===== src/rtl/extrema_scan_datapath.sv =====
// extrema_scan_datapath: streams n words from a synchronous-read RAM and reports max/min with their offsets
//  clk, reset              clock and synchronous active-high reset
//  start, start_addr, n    scan request, first address and word count (sampled in IDLE)
//  addr, rd_en, rdata      RAM read port; rdata valid RD_LAT cycles after addr/rd_en
//  busy, done, empty_err   status: scan in flight, 1-cycle completion pulse, n==0 flag
//  max, min                extreme words seen
//  max_idx, min_idx        0-based offsets of max/min from start_addr
module extrema_scan_datapath #(
  parameter int DATA_W = 16,
  parameter int ADDR_W = 8,
  parameter int CNT_W  = 8,
  parameter int SIGNED = 0,
  parameter int RD_LAT = 1
) (
  input  logic              clk,
  input  logic              reset,
  input  logic              start,
  input  logic [ADDR_W-1:0] start_addr,
  input  logic [CNT_W-1:0]  n,
  output logic [ADDR_W-1:0] addr,
  output logic              rd_en,
  input  logic [DATA_W-1:0] rdata,
  output logic              busy,
  output logic              done,
  output logic              empty_err,
  output logic [DATA_W-1:0] max,
  output logic [DATA_W-1:0] min,
  output logic [CNT_W-1:0]  max_idx,
  output logic [CNT_W-1:0]  min_idx
);
  typedef enum logic [1:0] {IDLE, ISSUE, DRAIN, DONE} state_t;
  state_t state_q, state_d;
  logic [ADDR_W-1:0] addr_q;
  logic [CNT_W-1:0]  n_q, k_q, max_idx_q, min_idx_q;
  logic [DATA_W-1:0] max_q, min_q;
  logic              first_q, empty_q;
  logic [RD_LAT-1:0] vld_q, vld_sh;
  logic [CNT_W-1:0]  off_q [RD_LAT];
  logic              accept, last_issue, drained, ret_vld, gt, lt;
  logic [CNT_W-1:0]  ret_off;
  assign accept     = (state_q == IDLE) && start;
  assign last_issue = (state_q == ISSUE) && (k_q == n_q - CNT_W'(1));
  // the returning word sits in the top slot; drained once nothing remains behind it
  assign vld_sh     = vld_q << 1;
  assign drained    = (state_q == DRAIN) && (vld_sh == '0);
  assign ret_vld    = vld_q[RD_LAT-1];
  assign ret_off    = off_q[RD_LAT-1];
  assign gt = (SIGNED != 0) ? ($signed(rdata) > $signed(max_q)) : (rdata > max_q);
  assign lt = (SIGNED != 0) ? ($signed(rdata) < $signed(min_q)) : (rdata < min_q);
  always_comb begin
    state_d = accept ? ((n == '0) ? DONE : ISSUE) :
              last_issue ? DRAIN :
              drained ? DONE :
              (state_q == DONE) ? IDLE : state_q;
  end
  assign addr      = addr_q;
  assign rd_en     = (state_q == ISSUE);
  assign busy      = (state_q == ISSUE) || (state_q == DRAIN);
  assign done      = (state_q == DONE);
  assign empty_err = empty_q;
  assign max       = max_q;
  assign min       = min_q;
  assign max_idx   = max_idx_q;
  assign min_idx   = min_idx_q;
  always_ff @(posedge clk) begin
    if (reset) begin
      state_q   <= IDLE;
      addr_q    <= '0;
      n_q       <= '0;
      k_q       <= '0;
      first_q   <= 1'b0;
      empty_q   <= 1'b0;
      max_q     <= '0;
      min_q     <= '0;
      max_idx_q <= '0;
      min_idx_q <= '0;
      vld_q     <= '0;
      for (int i = 0; i < RD_LAT; i++) off_q[i] <= '0;
    end else begin
      state_q <= state_d;
      if (accept) begin
        addr_q  <= start_addr;
        n_q     <= n;
        k_q     <= '0;
        first_q <= 1'b1;
        empty_q <= (n == '0);
      end else if (rd_en) begin
        addr_q <= addr_q + ADDR_W'(1);
        k_q    <= k_q + CNT_W'(1);
      end
      vld_q[0] <= rd_en;
      off_q[0] <= k_q;
      for (int i = 1; i < RD_LAT; i++) begin
        vld_q[i] <= vld_q[i-1];
        off_q[i] <= off_q[i-1];
      end
      // strict compares keep the lowest offset on ties
      if (ret_vld) begin
        first_q <= 1'b0;
        if (first_q || gt) begin
          max_q     <= rdata;
          max_idx_q <= ret_off;
        end
        if (first_q || lt) begin
          min_q     <= rdata;
          min_idx_q <= ret_off;
        end
      end
    end
  end
endmodule

===== config.mk =====
export PLATFORM = ihp-sg13g2
export DESIGN_NAME = extrema_scan_datapath
export DESIGN_NICKNAME = d
export VERILOG_FILES = /design/src/rtl/extrema_scan_datapath.sv
export SDC_FILE = /design/constraint.sdc
export NUM_CORES = 1
export LEC_CHECK = 0
export ABC_AREA = 1
export BUFFER_PORTS_ARGS = -buffer_cell sg13g2_buf_1
export CAP_MARGIN = 20
export CORE_ASPECT_RATIO = 0.9
export CORE_MARGIN = 35
export CORE_UTILIZATION = 50
export DETAILED_ROUTE_END_ITERATION = 6
export GPL_TIMING_DRIVEN = 1
export PLACE_DENSITY = 0.74
export SYNTH_ARGS = -nofsm -noshare
export SYNTH_HDL_FRONTEND = slang
export SYNTH_SLANG_ARGS = --single-unit
export TNS_END_PERCENT = 10

===== constraint.sdc =====
create_clock -name clk -period 2.3 [get_ports clk]
set_clock_uncertainty 0.2 [all_clocks]
set_input_delay 0.46 -clock clk [delete_from_list [all_inputs] [get_ports clk]]
set_output_delay 0.46 -clock clk [all_outputs]
set_load 0.01 [all_outputs]

===== ihp-sg13g2_excerpts/config.mk =====
# Some lines of ihp-sg13g2/config.mk
# The design's config.mk overrides what is set with ?=.
export DONT_USE_CELLS += \
sg13g2_lgcp_1 \
sg13g2_sighold \
sg13g2_slgcp_1 \
sg13g2_dfrbp_2
export IO_PLACER_V ?= Metal2
export IO_PLACER_H ?= Metal3
export MIN_ROUTING_LAYER    ?= Metal2
export MAX_ROUTING_LAYER    ?= Metal5

===== ihp-sg13g2_excerpts/tech.lef =====
# Some lines of ihp-sg13g2/lef/sg13g2_tech.lef
LAYER Metal1
  TYPE ROUTING ;
  DIRECTION HORIZONTAL ;
  PITCH 0.42 ;
  WIDTH 0.16 ;
END Metal1
LAYER Metal2
  TYPE ROUTING ;
  DIRECTION VERTICAL ;
  PITCH 0.48 ;
  WIDTH 0.20 ;
END Metal2
LAYER Metal3
  TYPE ROUTING ;
  DIRECTION HORIZONTAL ;
  PITCH 0.42 ;
  WIDTH 0.20 ;
END Metal3
LAYER Metal4
  TYPE ROUTING ;
  DIRECTION VERTICAL ;
  PITCH 0.48 ;
  WIDTH 0.20 ;
END Metal4
LAYER Metal5
  TYPE ROUTING ;
  DIRECTION HORIZONTAL ;
  PITCH 0.42 ;
  WIDTH 0.20 ;
END Metal5
# Some lines of ihp-sg13g2/lef/sg13g2_stdcell.lef
SITE CoreSite
  CLASS CORE ;
  SIZE 0.48 BY 3.78 ;
END CoreSite

===== ihp-sg13g2_excerpts/setRC.tcl =====
# Some lines of ihp-sg13g2/setRC.tcl
# Resistance in kohm and capacitance in pF, per um of wire. Final timing uses extracted values instead.
set_layer_rc -layer Metal2 -resistance 2.53519E-03 -capacitance 1.69121E-04
set_layer_rc -layer Metal3 -resistance 1.54329E-03 -capacitance 1.82832E-04
set_layer_rc -layer Metal4 -resistance 6.31424E-04 -capacitance 1.66454E-04
set_layer_rc -layer Metal5 -resistance 6.84051E-04 -capacitance 8.57431E-05
set_wire_rc -signal -resistance 2.07259E-03 -capacitance 1.73072E-04
set_wire_rc -clock -resistance 2.48603E-03 -capacitance 1.44812E-04

===== ihp-sg13g2_excerpts/cells.lib =====
/* Excerpt of the cell library that the flow read, with its values unchanged. Cells: for some kinds
   of gate, the type with the most instances after synthesis of run 1. It also covers part of the
   worst setup path after synthesis of run 1. Delay tables are given for some arcs of that path.
   Everything else is left out. */
/* ihp-sg13g2/lib/sg13g2_stdcell_typ_1p20V_25C.lib */
library (sg13g2_stdcell_typ_1p20V_25C) {
  delay_model : table_lookup;
  capacitive_load_unit (1,pf);
  leakage_power_unit : "1pW";
  time_unit : "1ns";
  voltage_unit : "1V";
  nom_temperature : 25;
  nom_voltage : 1.2;
  operating_conditions (sg13g2_stdcell_typ_1p20V_25C) {
    process : 1;
    temperature : 25;
    voltage : 1.2;
  }
  lu_table_template (TIMING_DELAY_7x7ds1) {
    variable_1 : input_net_transition;
    variable_2 : total_output_net_capacitance;
  }
  cell (sg13g2_and2_1) {
    area : 9.072;
    pin (X) {
      direction : "output";
      function : "(A*B)";
      max_capacitance : 0.3;
      timing () {
        related_pin : "A";
        timing_sense : positive_unate;
        timing_type : combinational;
        cell_fall (TIMING_DELAY_7x7ds1) {
          index_1 ("0.0186, 0.0966, 0.174, 0.3294, 0.6408, 1.263, 2.5074");
          index_2 ("0.001, 0.0234, 0.039, 0.0648, 0.108, 0.18, 0.3");
          values ( \
            "0.0563805, 0.112298, 0.147222, 0.204624, 0.300712, 0.460432, 0.726591", \
            "0.0899375, 0.147249, 0.182314, 0.239771, 0.335786, 0.49548, 0.761665", \
            "0.110853, 0.169767, 0.205039, 0.262522, 0.358589, 0.518246, 0.784509", \
            "0.140165, 0.202738, 0.237988, 0.295713, 0.391837, 0.551474, 0.817923", \
            "0.17905, 0.249424, 0.284744, 0.342241, 0.438109, 0.597907, 0.863936", \
            "0.227488, 0.309959, 0.347951, 0.405457, 0.50094, 0.660734, 0.925887", \
            "0.285461, 0.388652, 0.430163, 0.490395, 0.588358, 0.747735, 1.01289" \
          );
        }
      }
    }
    pin (A) {
      direction : "input";
      capacitance : 0.00254256;
    }
    pin (B) {
      direction : "input";
      capacitance : 0.00253612;
    }
  }
  cell (sg13g2_dfrbpq_1) {
    area : 48.9888;
    cell_leakage_power : 510.516;
    pin (Q) {
      direction : "output";
      function : "IQ";
      max_capacitance : 0.3;
    }
    pin (CLK) {
      direction : "input";
      capacitance : 0.00276968;
    }
    pin (D) {
      direction : "input";
      capacitance : 0.00141962;
    }
    pin (RESET_B) {
      direction : "input";
      capacitance : 0.00508666;
    }
    ff (IQ,IQN) {
      clear : "RESET_B'";
      clocked_on : "CLK";
      next_state : "D";
    }
  }
  cell (sg13g2_inv_1) {
    area : 5.4432;
    cell_leakage_power : 63.0032;
    pin (Y) {
      direction : "output";
      function : "!(A)";
      max_capacitance : 0.3;
    }
    pin (A) {
      direction : "input";
      capacitance : 0.00286745;
    }
  }
  cell (sg13g2_nand2_1) {
    area : 7.2576;
    cell_leakage_power : 81.2456;
    pin (Y) {
      direction : "output";
      function : "!(A*B)";
      max_capacitance : 0.3;
      timing () {
        related_pin : "B";
        timing_sense : negative_unate;
        timing_type : combinational;
        cell_rise (TIMING_DELAY_7x7ds1) {
          index_1 ("0.0186, 0.0966, 0.174, 0.3294, 0.6408, 1.263, 2.5074");
          index_2 ("0.001, 0.0234, 0.039, 0.0648, 0.108, 0.18, 0.3");
          values ( \
            "0.0264791, 0.090237, 0.133536, 0.204924, 0.324401, 0.523744, 0.855106", \
            "0.0522366, 0.133473, 0.178013, 0.249646, 0.36911, 0.568743, 0.899858", \
            "0.0659379, 0.1681, 0.217453, 0.29175, 0.411651, 0.610547, 0.942475", \
            "0.0840519, 0.222351, 0.284003, 0.369849, 0.497313, 0.699015, 1.03054", \
            "0.106256, 0.301444, 0.384298, 0.495999, 0.649235, 0.869541, 1.20945", \
            "0.131124, 0.403961, 0.522651, 0.673976, 0.877915, 1.15026, 1.53505", \
            "0.154918, 0.530652, 0.699457, 0.919187, 1.20134, 1.57142, 2.06205" \
          );
        }
      }
    }
    pin (A) {
      direction : "input";
      capacitance : 0.00288593;
    }
    pin (B) {
      direction : "input";
      capacitance : 0.00297812;
    }
  }
  cell (sg13g2_nor2_1) {
    area : 7.2576;
    cell_leakage_power : 82.9235;
    pin (Y) {
      direction : "output";
      function : "!(A+B)";
      max_capacitance : 0.3;
    }
    pin (A) {
      direction : "input";
      capacitance : 0.00304068;
    }
    pin (B) {
      direction : "input";
      capacitance : 0.00291906;
    }
  }
  cell (sg13g2_nor2_2) {
    area : 10.8864;
    pin (Y) {
      direction : "output";
      function : "!(A+B)";
      max_capacitance : 0.3;
      timing () {
        related_pin : "B";
        timing_sense : negative_unate;
        timing_type : combinational;
        cell_rise (TIMING_DELAY_7x7ds1) {
          index_1 ("0.0186, 0.0966, 0.174, 0.3294, 0.6408, 1.263, 2.5074");
          index_2 ("0.001, 0.0234, 0.039, 0.0648, 0.108, 0.18, 0.3");
          values ( \
            "0.0310609, 0.0993172, 0.144975, 0.219761, 0.344584, 0.552478, 0.899323", \
            "0.0515849, 0.133242, 0.179925, 0.255235, 0.380412, 0.588677, 0.935714", \
            "0.062146, 0.161613, 0.212425, 0.289809, 0.415365, 0.623506, 0.970105", \
            "0.0767924, 0.204997, 0.266687, 0.354271, 0.486423, 0.696637, 1.04305", \
            "0.0960221, 0.26652, 0.346924, 0.456857, 0.612191, 0.839146, 1.19266", \
            "0.121341, 0.34647, 0.454533, 0.599503, 0.797765, 1.07213, 1.46405", \
            "0.153764, 0.45101, 0.594452, 0.790402, 1.05603, 1.41106, 1.90204" \
          );
        }
      }
    }
    pin (A) {
      direction : "input";
      capacitance : 0.00580332;
    }
    pin (B) {
      direction : "input";
      capacitance : 0.00560432;
    }
  }
}

After elaboration in Yosys (flattened, before gate mapping)
Memory sizes are Yosys's and may differ from the RTL's. Index checks and enable logic that the tools add are counted.

Register bits: 77. Memory bits (writable): 8. Output and inout port bits: 60. Memories kept: 1. Word-level logic and storage cells: 47.

Equality and inequality tests: 4. Reductions and logical operators: 14. Multiplexer cells: 12. Add/sub/neg operators: 3. Order comparisons: 2.

Memories: off_q (depth 1, bits a word 8, read ports 1, clocked after memory_dff 0, write ports 1, RTL line 38) `logic [CNT_W-1:0] off_q [RD_LAT];`.

Operator list (count): 8-bit two-way mux (3); 8-bit by 1-bit adder with 8-bit output (second input constant) (2); 16-bit greater-than comparator (1); 16-bit < comparator (1); 2-bit two-way mux (5); 8-bit == test (1); 8-bit zero test (1); 8-bit OR reduction (1); 8-bit by 1-bit subtractor with 8-bit output (second input constant) (1); 2-bit == test (second input constant) (2); 1-bit two-way mux (4); 2-bit AND reduction (2); 4-bit nonzero test (1); 2-bit OR reduction (2); 1-bit logical OR (3); 2-bit by 1-bit == test with 1-bit output (second input constant) (1); 1-bit logical AND (2); 2-bit zero test (1); 2-bit nonzero test (1).

Depth between registers and ports, before layout
Gate-level depths: netlist of run 1.

Word-level depth: 5. Gate-level depth with buffers: 18.

Worst setup path after synthesis of run 1
OpenSTA, ideal clock, no wires.

Path kind: in2reg. Start point: input port rdata[14]. End point: register max_q[12], in the netlist max[12]. Arrival time: 1.466 ns. Stages: 13. Required time: 1.983 ns. Slack: 0.517 ns. Library setup time: 0.117 ns. Path through: inv_4 > nor2_1 > nor4_2 > nand4_1 > nor2_2 > nand4_1 > nand2_1 > nand2_2 > and2_1 > buf_8 > buf_8 > nor2_2 > nor2_1.

Word-level cells in the longest chain between the ends: 3.

Ends and longest elaborated chain: start: declaration (RTL line 22) `input logic [DATA_W-1:0] rdata,`; 16-bit greater-than comparator (RTL line 48) `assign gt = (SIGNED != 0) ? ($signed(rdata) > $signed(max_q)) : (rdata > max_q);`; 1-bit logical OR (RTL line 100) `if (first_q || gt) begin`; 2-bit AND reduction (no line); end signal: assignment (RTL line 101) `max_q <= rdata;`; end: declaration (RTL line 35) `logic [DATA_W-1:0] max_q, min_q;`.

Every way passes these cells. A chain may end at the register's enable or synchronous reset.

Worst setup path in the final report of run 1
Start point: input port rdata[14]. End point: register max_q[15], in the netlist max[15].

The elaborated chain is that of the path after synthesis.

Use of the excerpt's cells after synthesis of run 1
Cells by type: nand2_1 (count 113, area 820.1 µm²); dfrbpq_1 (count 85, area 4164.0 µm²); inv_1 (count 82, area 446.3 µm²); nor2_1 (count 77, area 558.8 µm²); nor2_2 (count 24, area 261.3 µm²); and2_1 (count 3, area 27.2 µm²); other types (27) (count 249, area 2492.6 µm²); total (count 633, area 8770.4 µm²).

Slew, load and delay along the worst setup path after synthesis of run 1
OpenSTA, ideal clock, no wires.

Path kind: in2reg. Arrival at the input port: 0.4600 ns.

Arcs: inv_4 (timing arc A -> Y, edges fall -> rise, slew at the input 0.0000 ns, fanout 4, load capacitance 0.0122 pF, arc delay 0.0207 ns, arrival at the output 0.4807 ns); nor2_1 (timing arc B -> Y, edges rise -> fall, slew at the input 0.0169 ns, fanout 2, load capacitance 0.0088 pF, arc delay 0.0394 ns, arrival at the output 0.5201 ns); nor4_2 (timing arc A -> Y, edges fall -> rise, slew at the input 0.0516 ns, fanout 2, load capacitance 0.0058 pF, arc delay 0.1510 ns, arrival at the output 0.6711 ns); nand4_1 (timing arc A -> Y, edges rise -> fall, slew at the input 0.1122 ns, fanout 2, load capacitance 0.0083 pF, arc delay 0.1484 ns, arrival at the output 0.8194 ns); nor2_2 (timing arc B -> Y, edges fall -> rise, slew at the input 0.1370 ns, fanout 2, load capacitance 0.0060 pF, arc delay 0.0774 ns, arrival at the output 0.8968 ns); nand4_1 (timing arc A -> Y, edges rise -> fall, slew at the input 0.0631 ns, fanout 1, load capacitance 0.0029 pF, arc delay 0.0873 ns, arrival at the output 0.9841 ns); nand2_1 (timing arc B -> Y, edges fall -> rise, slew at the input 0.0809 ns, fanout 1, load capacitance 0.0057 pF, arc delay 0.0633 ns, arrival at the output 1.0474 ns); nand2_2 (timing arc A -> Y, edges rise -> fall, slew at the input 0.0482 ns, fanout 7, load capacitance 0.0191 pF, arc delay 0.0785 ns, arrival at the output 1.1260 ns); and2_1 (timing arc A -> X, edges fall -> fall, slew at the input 0.0717 ns, fanout 1, load capacitance 0.0084 pF, arc delay 0.0981 ns, arrival at the output 1.2240 ns); buf_8 (timing arc A -> X, edges fall -> fall, slew at the input 0.0378 ns, fanout 6, load capacitance 0.0282 pF, arc delay 0.0818 ns, arrival at the output 1.3058 ns); buf_8 (timing arc A -> X, edges fall -> fall, slew at the input 0.0267 ns, fanout 10, load capacitance 0.0546 pF, arc delay 0.0858 ns, arrival at the output 1.3916 ns); nor2_2 (timing arc B -> Y, edges fall -> rise, slew at the input 0.0360 ns, fanout 1, load capacitance 0.0030 pF, arc delay 0.0420 ns, arrival at the output 1.4337 ns); nor2_1 (timing arc A -> Y, edges rise -> fall, slew at the input 0.0362 ns, fanout 1, load capacitance 0.0014 pF, arc delay 0.0322 ns, arrival at the output 1.4658 ns).

Arrival time: 1.4658 ns. Required time: 1.9825 ns. Slack: 0.5167 ns.

==> summary.txt, run 1 <==
Status
  – Status: complete, but fails checks
  – Failing checks: fanout limit

Route
  – Residual DRC: 0
  – Iteration-0 DRC Markers: 253
  – Post-route ant nets: 0
  – Vias per inst: 5.33
  – DRT Pass-1 Iters: 4
  – Via Count: 4524
  – DRT Wirelength: 19.2 mm
  – Wire per inst: 22.7 um

Setup path
  – Cell family with most CP delay: simple AND/OR/NAND/NOR gates
  – Worst EP required: 2280 ps
  – Crit path top cell by count: nor2_1
  – Critical path buffer and inverter count: 3
  – Worst path slowest cell: nor4_2
  – Reg2reg setup slack: 380 ps
  – CP Class: input port to register
  – CP peak stage delay: 180 ps
  – Worst reg2reg endpoint: max[15]$_SDFFE_PP0P_
  – Startpoint Class: input port
  – Worst path arrival time: 1960 ps
  – Critical Path Sink Type: register
  – FF-to-FF path depth: 11
  – Crit path cell chain: buf_1 > inv_4 > nor2_1 > nor4_2 > nand4_1 > nor2_2 > nand4_1 > nand2_1 > nand2_2 > and2_1 > buf_1 > nor2_1 > nor2_1
  – R2R Path Start: max[14]$_SDFFE_PP0P_
  – Critical path peak fanout: 8

Pwr
  – Leakage: 0.420 uW
  – Seq pwr share: 0.525
  – Power share of the clock group: 0.376
  – Comb pwr share: 0.099
  – Internal power: 3310 uW
  – Sw frac: 0.189
  – Total power density per cell area: 376 mW/mm^2
  – Worst VDD drop: 7.99 mV
  – Switching Power: 772 uW

STA
  – Final setup fails: 0
  – Ratio of final minimum period to clock period: 0.860
  – Max Transition Viols Final: 0
  – Worst hold margin: 96.6 ps
  – Pins over their fanout limit: 1
  – Slew headroom: 0.897
  – RSZ-0062 raised after global routing: no
  – Max Fclk: 506 MHz
  – Fin Setup TNS: 0 ps
  – Hold Vio Cnt, Final: 0
  – Slew @ Worst Pin: 259 ps
  – Final Critical Period: 1980 ps

Synthesis
  – Post-synthesis instance total: 633
  – Largest area contributor in the netlist: dfrbpq_1
  – Register area share after synthesis: 0.475
  – Total of warnings raised by yosys: 1
  – Flops & latches, synth: 85
  – Synth top area cells: dfrbpq_1 47%, nand2_1 9.4%, nor2_1 6.4%
  – Avg Cell Area, Syn: 13.9 um^2
  – Synth top area share: 0.475
  – Post-Synthesis Cell Area: 0.00877 mm^2
  – Main synth FF type: dfrbpq_1
  – Synth top cells by count: 113 x nand2_1, 85 x dfrbpq_1, 82 x inv_1
  – Count leader, synth: nand2_1
  – Synth unique cells: 33

Global routing
  – First-pass GRT wire length: 29.7 mm
  – GR Util Metal3: 0.103
  – Grt Metal2 use: 0.146
  – Vias in the first global route: 4647
  – GR peak layer: Metal2
  – Total track usage: 0.0615
  – Grt total ovfl: 0
  – Largest net degree at the start of global routing: 17
  – Routing usage on Metal4: 0.00209
  – Initial antenna violation count: 0

Finish
  – FILL cells: 907
  – Share of layout cells above drive strength 1: 0.0649
  – Register area: 0.00416 mm^2
  – Area Overhead vs Synth: 23.8%
  – Final core occ: 0.645
  – ANT cells: 0
  – Multi-input gate area: 0.00380 mm^2
  – Number of nets in the layout: 874

Clocking
  – Post-CTS Repair Setup Buffers: 0
  – CTS resizes: 0
  – Root Driver: buf_8
  – Cts bufs inserted: 17
  – Clock Tree Buf Depth: 2
  – Hold_buf cts: 0
  – Clk slew on worst S/H paths: 30 ps
  – CTS HTree Levels: 4
  – CTS tree: built
  – Sink Count: 85
  – Worst-Skew Late Latency: 290 ps

Min path
  – HP Start: empty_err$_SDFFE_PP0P_
  – Hold depth: 2
  – Worst min path class: register to register
  – Hold EP: empty_err$_SDFFE_PP0P_

Placement
  – GP Congestion: 0.522
  – Hpwl dp: 15.9 mm
  – IO buf count: 94

Floorplanning
  – Std cell rows: 32
  – Total die area: 0.0410 mm^2
  – Core Box Area: 0.0168 mm^2
  – IO Count: 95
  – Starting Density: 0.521
  – Die height: 196 um
  – Die width: 210 um
  – Tap Cells: 0

Flow run
  – Max Cap Violations: 0
[registers in the layout, indices dropped and copies added (netlist names), 2 cells and up]
name / flops
max: 16
min: 16
addr: 8
k_q: 8
max_idx: 8
min_idx: 8
n_q: 8
off_q: 8
state_q: 2
[worst max path at each step]
stage,start,endpoint,slack [ps],depth (start not counted)
6_report,rdata[14],max[15]$_SDFFE_PP0P_,320,13
5_1_grt,rdata[14],max[5]$_SDFFE_PP0P_,210,14
3_5_place_dp,rdata[14],max[5]$_SDFFE_PP0P_,50,13
2_1_floorplan,rdata[14],max[12]$_SDFFE_PP0P_,520,13
4_1_cts,rdata[14],max[5]$_SDFFE_PP0P_,350,14
3_3_place_gp,rdata[14],max[15]$_SDFFE_PP0P_,80,13
[stage by stage]
| step | cell area [um^2] | power (uW) | worst slack [ps] | std cells |
|---|---|---|---|---|
| 2_1_floorplan | 9380 | 2430 | 517 | 717 |
| 3_3_place_gp | 10000 | 2550 | 80.2 | 820 |
| 3_5_place_dp | 10000 | 2570 | 52.5 | 820 |
| 4_1_cts | 10900 | 4110 | 354 | 848 |
| 5_1_grt | 10900 | 4220 | 205 | 848 |
| 6_report | 10900 | 4080 | 322 | 848 |
[worst reg2reg max path: stages (launching register included)]
cell,delay (ps)
dfrbpq_1,220
nor2_1,80
nor4_2,180
nand4_1,180
nor2_2,120
nand4_1,140
nand2_1,80
nand2_2,130
and2_1,170
buf_1,170
nor2_1,80
nor2_1,50
[routing by layer]
layer	wire length (um)	up-vias
Metal1	-	2409
Metal2	10000	1994
Metal3	8630	119
Metal4	575	2
Metal5	4	-
[cell families (layout without fill, tap and decap cells)]
kind of cell / count (synthesis) / count (layout) / share of synthesized area
xor gates and xnor gates: 13 / 13 / 0.0215
DFF: 85 / 85 / 0.475
buffers and inverters: 116 / 247 / 0.0906
other: 1 / 85 / 0.000828
AOI/OAI and AO/OA: 66 / 66 / 0.0759
and+or+nand+nor: 352 / 352 / 0.336
[power by group through the flow]
| stage | registers [uW] | logic [uW] | clock network, uW |
|---|---|---|---|
| floorplan | 2160 | 269 | 0 |
| global placement | 2160 | 391 | 0 |
| detailed placement | 2160 | 403 | 0 |
| CTS | 2140 | 406 | 1560 |
| global route | 2150 | 455 | 1610 |
| finish | 2140 | 403 | 1530 |
[placed cells by master (no fill, tap or decap), drive strengths merged]
cell type    n
nor2b       35
a21o         1
a22oi       11
xnor2       11
or4          1
nand3b       1
nand2      116
nor3        17
dfrbpq      85
nand4        6
or2          1
nand3       51
a21oi       20
inv         98
nand2b      14
a221oi       8
and2         3
and3         2
nor2       101
xor2         2
nor4         4
tiehi       85
buf        149
o21ai       26
[cell type report]
cell class	count	share of cell area
timing repair buffer	132	0.0894
multi-input combinational	431	0.350
tie	85	0.0568
clock buffer	17	0.0690
inverter	87	0.0451
sequential	85	0.384
clock inverter	11	0.00552
Power figures use the tool's default switching activity.
==> run 2: changes to the inputs <==
--- a/config.mk
+++ b/config.mk
@@ -6,6 +6,7 @@
 export NUM_CORES = 1
 export LEC_CHECK = 0
 export ABC_AREA = 1
+export ABC_CLOCK_PERIOD_IN_PS = 2300
 export BUFFER_PORTS_ARGS = -buffer_cell sg13g2_buf_1
 export CAP_MARGIN = 20
 export CORE_ASPECT_RATIO = 0.9
@@ -14,6 +15,7 @@
 export DETAILED_ROUTE_END_ITERATION = 6
 export GPL_TIMING_DRIVEN = 1
 export PLACE_DENSITY = 0.74
+export REMOVE_ABC_BUFFERS = 1
 export SYNTH_ARGS = -nofsm -noshare
 export SYNTH_HDL_FRONTEND = slang
 export SYNTH_SLANG_ARGS = --single-unit
==> run 2 against run 1 <==
The flow still finishes with violations (fanout limit). Maximum frequency about the same. Power about the same. Register-to-register slack got worse by 30 ps. Largest power group unchanged. Largest cell class unchanged.
==> summary.txt, run 2 (synthesis results as in run 1) <==
Pwr
  – Seq pwr share: 0.525
  – Switching Power: 775 uW
  – Comb pwr share: 0.098
  – Total power density per cell area: 376 mW/mm^2
  – Leakage: 0.423 uW
  – Internal power: 3310 uW
  – Power share of the clock group: 0.377
  – Sw frac: 0.190
  – Worst VDD drop: 6.38 mV

Clocking
  – CTS tree: built
  – Worst-Skew Late Latency: 290 ps
  – CTS resizes: 0
  – Clock Tree Buf Depth: 2
  – Clk slew on worst S/H paths: 30 ps
  – Cts bufs inserted: 17
  – Post-CTS Repair Setup Buffers: 0
  – Sink Count: 85
  – Root Driver: buf_8
  – CTS HTree Levels: 4
  – Hold_buf cts: 0

Global routing
  – Largest net degree at the start of global routing: 17
  – Total track usage: 0.0605
  – Initial antenna violation count: 0
  – Vias in the first global route: 4457
  – First-pass GRT wire length: 29.2 mm
  – Grt total ovfl: 0

Finish
  – FILL cells: 903
  – Fin area: 0.0109 mm^2
  – Layout Cells excl Fill: 849
  – Most frequent cells in the layout: 129 x buf_1, 113 x nand2_1, 93 x inv_1
  – Most common cell after layout, fill and taps aside: buf_1
  – Share of layout cells above drive strength 1: 0.0648
  – ANT cells: 0
  – Number of nets in the layout: 875
  – Area Overhead vs Synth: 23.9%

STA
  – PnR worst setup slack: 321 ps
  – RSZ-0062 raised after global routing: no
  – Pins over their fanout limit: 1
  – Final Critical Period: 1980 ps
  – Max Transition Viols Final: 0
  – Slew headroom: 0.889
  – Fin Setup TNS: 0 ps
  – Slew @ Worst Pin: 278 ps
  – Max Fclk: 505 MHz
  – Hold Vio Cnt, Final: 0
  – Final setup fails: 0
  – Ratio of final minimum period to clock period: 0.860

Floorplanning
  – Std cell rows: 32
  – Total die area: 0.0410 mm^2
  – Die width: 210 um
  – Die height: 196 um
  – IO Count: 95
  – Starting Density: 0.521
  – Tap Cells: 0
  – Core Box Area: 0.0168 mm^2

Placement
  – GP Congestion: 0.537
  – Hpwl dp: 15.4 mm
  – IO buf count: 94
  – Placed Cells: 821
  – Placed Area: 0.0101 mm^2
  – Worst slack at placement: 24.0 ps

Flow run
  – Max Cap Violations: 0

Setup path
  – Worst EP required: 2260 ps
  – Crit path from: rdata[2]
  – Critical Path Sink Type: register
  – CP Class: input port to register
  – Worst path arrival time: 1940 ps
  – R2R Path Start: max[3]$_SDFFE_PP0P_
  – FF-to-FF path depth: 16
  – Critical path peak fanout: 8
  – Startpoint Class: input port

Route
  – Vias per inst: 5.24
  – Post-route ant nets: 0
  – Wire per inst: 22.1 um
  – Iteration-0 DRC Markers: 173
  – WL Metal3: 8.12 mm
  – DR WL Metal4: 455 um
  – DRT Pass-1 Iters: 4
  – Residual DRC: 0
  – Wl on Metal2: 10.1 mm
  – DRT Wirelength: 18.7 mm
  – Via Count: 4453

Status
  – Status: complete, but fails checks
  – Failing checks: fanout limit

Min path
  – HP Start: max_idx[2]$_SDFFE_PP0P_
  – Worst min path class: register to register
  – Hold depth: 2
==> run 2: cell types whose count changed in the layout (fill, tap and decap cells not counted) <==
cell	change
buf_1	+1
==> run 2: worst paths after layout <==
| check | slack (ps) | to |
|---|---|---|
| worst max-delay path | 320 | max_idx[7]$_SDFFE_PP0P_ |
| worst max register to register | 350 | max_idx[7]$_SDFFE_PP0P_ |
| worst min-delay path | 100 | max_idx[2]$_SDFFE_PP0P_ |
| worst min register to register | 100 | max_idx[2]$_SDFFE_PP0P_ |
==> run 2: layout make-up <==
| cell class | instances | area [um^2] | area share |
|---|---|---|---|
| inverters | 87 | 490 | 0.0451 |
| tie cells | 85 | 617 | 0.0568 |
| repair buffers | 133 | 978 | 0.0900 |
| multi-input cells | 431 | 3800 | 0.350 |
| flip-flops and latches | 85 | 4160 | 0.383 |
| clock buffers | 17 | 749 | 0.0690 |
| clock inverters | 11 | 59.9 | 0.00551 |
==> run 2: layer usage <==
layer,up-vias,share of wire,track usage
Metal5,-,0.00091,0
Metal4,4,0.024,0
Metal3,116,0.43,0.0968
Metal2,1912,0.54,0.151
Metal1,2421,-,-
==> run 2: worst max-delay path, cell delays in order <==
cell and delay [ps]:
buf_1 90, inv_1 70, o21ai_1 100, nor3_1 200
o21ai_1 110, o21ai_1 70, nand2_1 70, nand2_1 50
nand2_1 50, nand2_1 40, nand2_1 70, nand2_2 60
and2_1 110, buf_1 220, nor2_1 90, nor2_1 80
==> run 2: metrics by stage <==
stage | utilization | total power, uW | hold slack (ps)
CTS | 0.645 | 4110 | 104
finish | 0.645 | 4090 | 101
global placement | 0.597 | 2550 | 89.2
detailed placement | 0.597 | 2560 | 94.9
global route | 0.645 | 4220 | 120
floorplan | - | 2410 | 78.1
==> run 2: power groups by stage <==
stage | sequential, uW | combinational, uW | clock (uW)
floorplan | 2170 | 242 | 0
global placement | 2160 | 391 | 0
detailed placement | 2160 | 399 | 0
CTS | 2150 | 403 | 1560
global route | 2150 | 453 | 1620
finish | 2150 | 400 | 1540
==> run 3: changes to the inputs <==
--- a/config.mk
+++ b/config.mk
@@ -7,7 +7,7 @@
 export LEC_CHECK = 0
 export ABC_AREA = 1
 export ABC_CLOCK_PERIOD_IN_PS = 2300
-export BUFFER_PORTS_ARGS = -buffer_cell sg13g2_buf_1
+export BUFFER_PORTS_ARGS = -buffer_cell sg13g2_buf_2
 export CAP_MARGIN = 20
 export CORE_ASPECT_RATIO = 0.9
 export CORE_MARGIN = 35
==> run 3 against run 2 <==
The run still ends with fanout limit unresolved. Core utilization increased by 0.93 points. Combinational power increased by 5%. Worst setup slack improved by 140 ps. Clock power about the same. Critical path depth unchanged. Die area unchanged. Sequential power about the same. Cell area increased by 1.4%. Maximum frequency increased by 7.3%. Non-clock buffer count decreased by 1. Count of clock-buffer cells in the layout unchanged. Sequential share of layout area decreased by 0.54 points.
==> summary.txt, run 3 (synthesis results as in run 1) <==
STA
  – Final setup fails: 0
  – RSZ-0062 raised after global routing: no
  – Fin Setup TNS: 0 ps
  – Slew @ Worst Pin: 252 ps
  – Final Critical Period: 1840 ps
  – Slew headroom: 0.900
  – Max Fclk: 542 MHz
  – PnR worst setup slack: 456 ps
  – Max Transition Viols Final: 0
  – Pins over their fanout limit: 1
  – Ratio of final minimum period to clock period: 0.802
  – Hold Vio Cnt, Final: 0

Finish
  – Area Overhead vs Synth: 25.6%
  – Final core occ: 0.654
  – Most common cell after layout, fill and taps aside: nand2_1
  – Share of layout cells above drive strength 1: 0.175
  – Most frequent cells in the layout: 113 x nand2_1, 97 x buf_2, 93 x inv_1
  – ANT cells: 0
  – Fin area: 0.0110 mm^2
  – Number of nets in the layout: 874

Floorplanning
  – Starting Density: 0.521
  – Core Box Area: 0.0168 mm^2
  – Die width: 210 um
  – IO Count: 95
  – Total die area: 0.0410 mm^2
  – Std cell rows: 32
  – Tap Cells: 0
  – Die height: 196 um

Route
  – DRT Pass-1 Iters: 4
  – Iteration-0 DRC Markers: 207
  – Post-route ant nets: 0
  – Via Count: 4457
  – Residual DRC: 0
  – DRT Wirelength: 18.4 mm
  – Wire per inst: 21.7 um
  – Vias per inst: 5.26

Clocking
  – CTS HTree Levels: 4
  – Sink Count: 85
  – Cts bufs inserted: 17
  – Clock Tree Buf Depth: 2
  – Worst-Skew Late Latency: 290 ps
  – Hold_buf cts: 0
  – Clk slew on worst S/H paths: 30 ps
  – CTS tree: built
  – Root Driver: buf_8
  – Post-CTS Repair Setup Buffers: 0
  – CTS resizes: 0

Pwr
  – Seq pwr share: 0.523
  – Leakage: 0.421 uW
  – Power, Total: 4100 uW
  – Power share of the clock group: 0.375
  – Switching Power: 771 uW
  – Sw frac: 0.188
  – Internal power: 3330 uW
  – Total power density per cell area: 372 mW/mm^2
  – Comb pwr share: 0.102
  – Worst VDD drop: 7.13 mV

Placement
  – Placed Area: 0.0102 mm^2
  – Worst slack at placement: 146 ps
  – GP Congestion: 0.544
  – IO buf count: 94
  – Hpwl dp: 15.0 mm

Setup path
  – Startpoint Class: input port
  – CP Class: input port to register
  – Critical path peak fanout: 6
  – Critical Path Sink Type: register
  – Worst EP required: 2270 ps
  – Worst path arrival time: 1810 ps

Status
  – Status: complete, but fails checks
  – Failing checks: fanout limit

Global routing
  – Largest net degree at the start of global routing: 17
  – Grt total ovfl: 0
  – Initial antenna violation count: 0
  – Vias in the first global route: 4424
  – Total track usage: 0.0597
  – First-pass GRT wire length: 28.9 mm

Flow run
  – Max Cap Violations: 0

Min path
  – Worst min path class: register to register
==> run 3: critical path: stages <==
cell and delay [ps]:
buf_2 80, inv_1 70, o21ai_1 90, nor3_1 190, o21ai_1 90, o21ai_1 60, nand2_1 60, nand2_1 60
nand2_1 50, nand2_1 40, nand2_1 60, nand2_2 50, and2_1 140, buf_1 200, nor2_2 70, nor2_1 60
==> run 3: cell type report <==
cell class	count	area, um^2
timing repair buffer	132	1130
sequential	85	4160
clock inverter	11	59.9
multi-input combinational	431	3800
tie	85	617
clock buffer	17	749
inverter	87	490
fill	890	5820
==> run 3: path summary, 6_finish.rpt <==
path                                                end  cells after the start  slack [ps]                    from
worst min-delay path             empty_err$_SDFFE_PP0P_                      2         100  empty_err$_SDFFE_PP0P_
worst max register to register  max_idx[5]$_SDFFE_PP0P_                     14         490     max[5]$_SDFFE_PP0P_
worst max-delay path            max_idx[5]$_SDFFE_PP0P_                     16         460                rdata[2]
worst min register to register   empty_err$_SDFFE_PP0P_                      2         100  empty_err$_SDFFE_PP0P_
==> run 3: per-stage QoR <==
step,hold slack (ps),std cells
finish,103,848
global route,109,848
CTS,105,848
detailed placement,94.9,820
global placement,90.8,820
floorplan,78.1,688
==> run 3: power groups by stage <==
| stage | Combinational, uW | Clock [uW] | Sequential (uW) |
|---|---|---|---|
| final | 418 | 1540 | 2140 |
| after global routing | 472 | 1620 | 2150 |
| after CTS | 421 | 1570 | 2150 |
| after detailed placement | 417 | 0 | 2160 |
| after global placement | 409 | 0 | 2160 |
| after floorplan | 242 | 0 | 2170 |
==> run 3: layer usage <==
metal / vias up / routed length, um / track usage
Metal1: 2411 / - / -
Metal2: 1941 / 9720 / 0.147
Metal3: 103 / 8100 / 0.0970
Metal4: 2 / 605 / 0
Metal5: - / 10 / 0
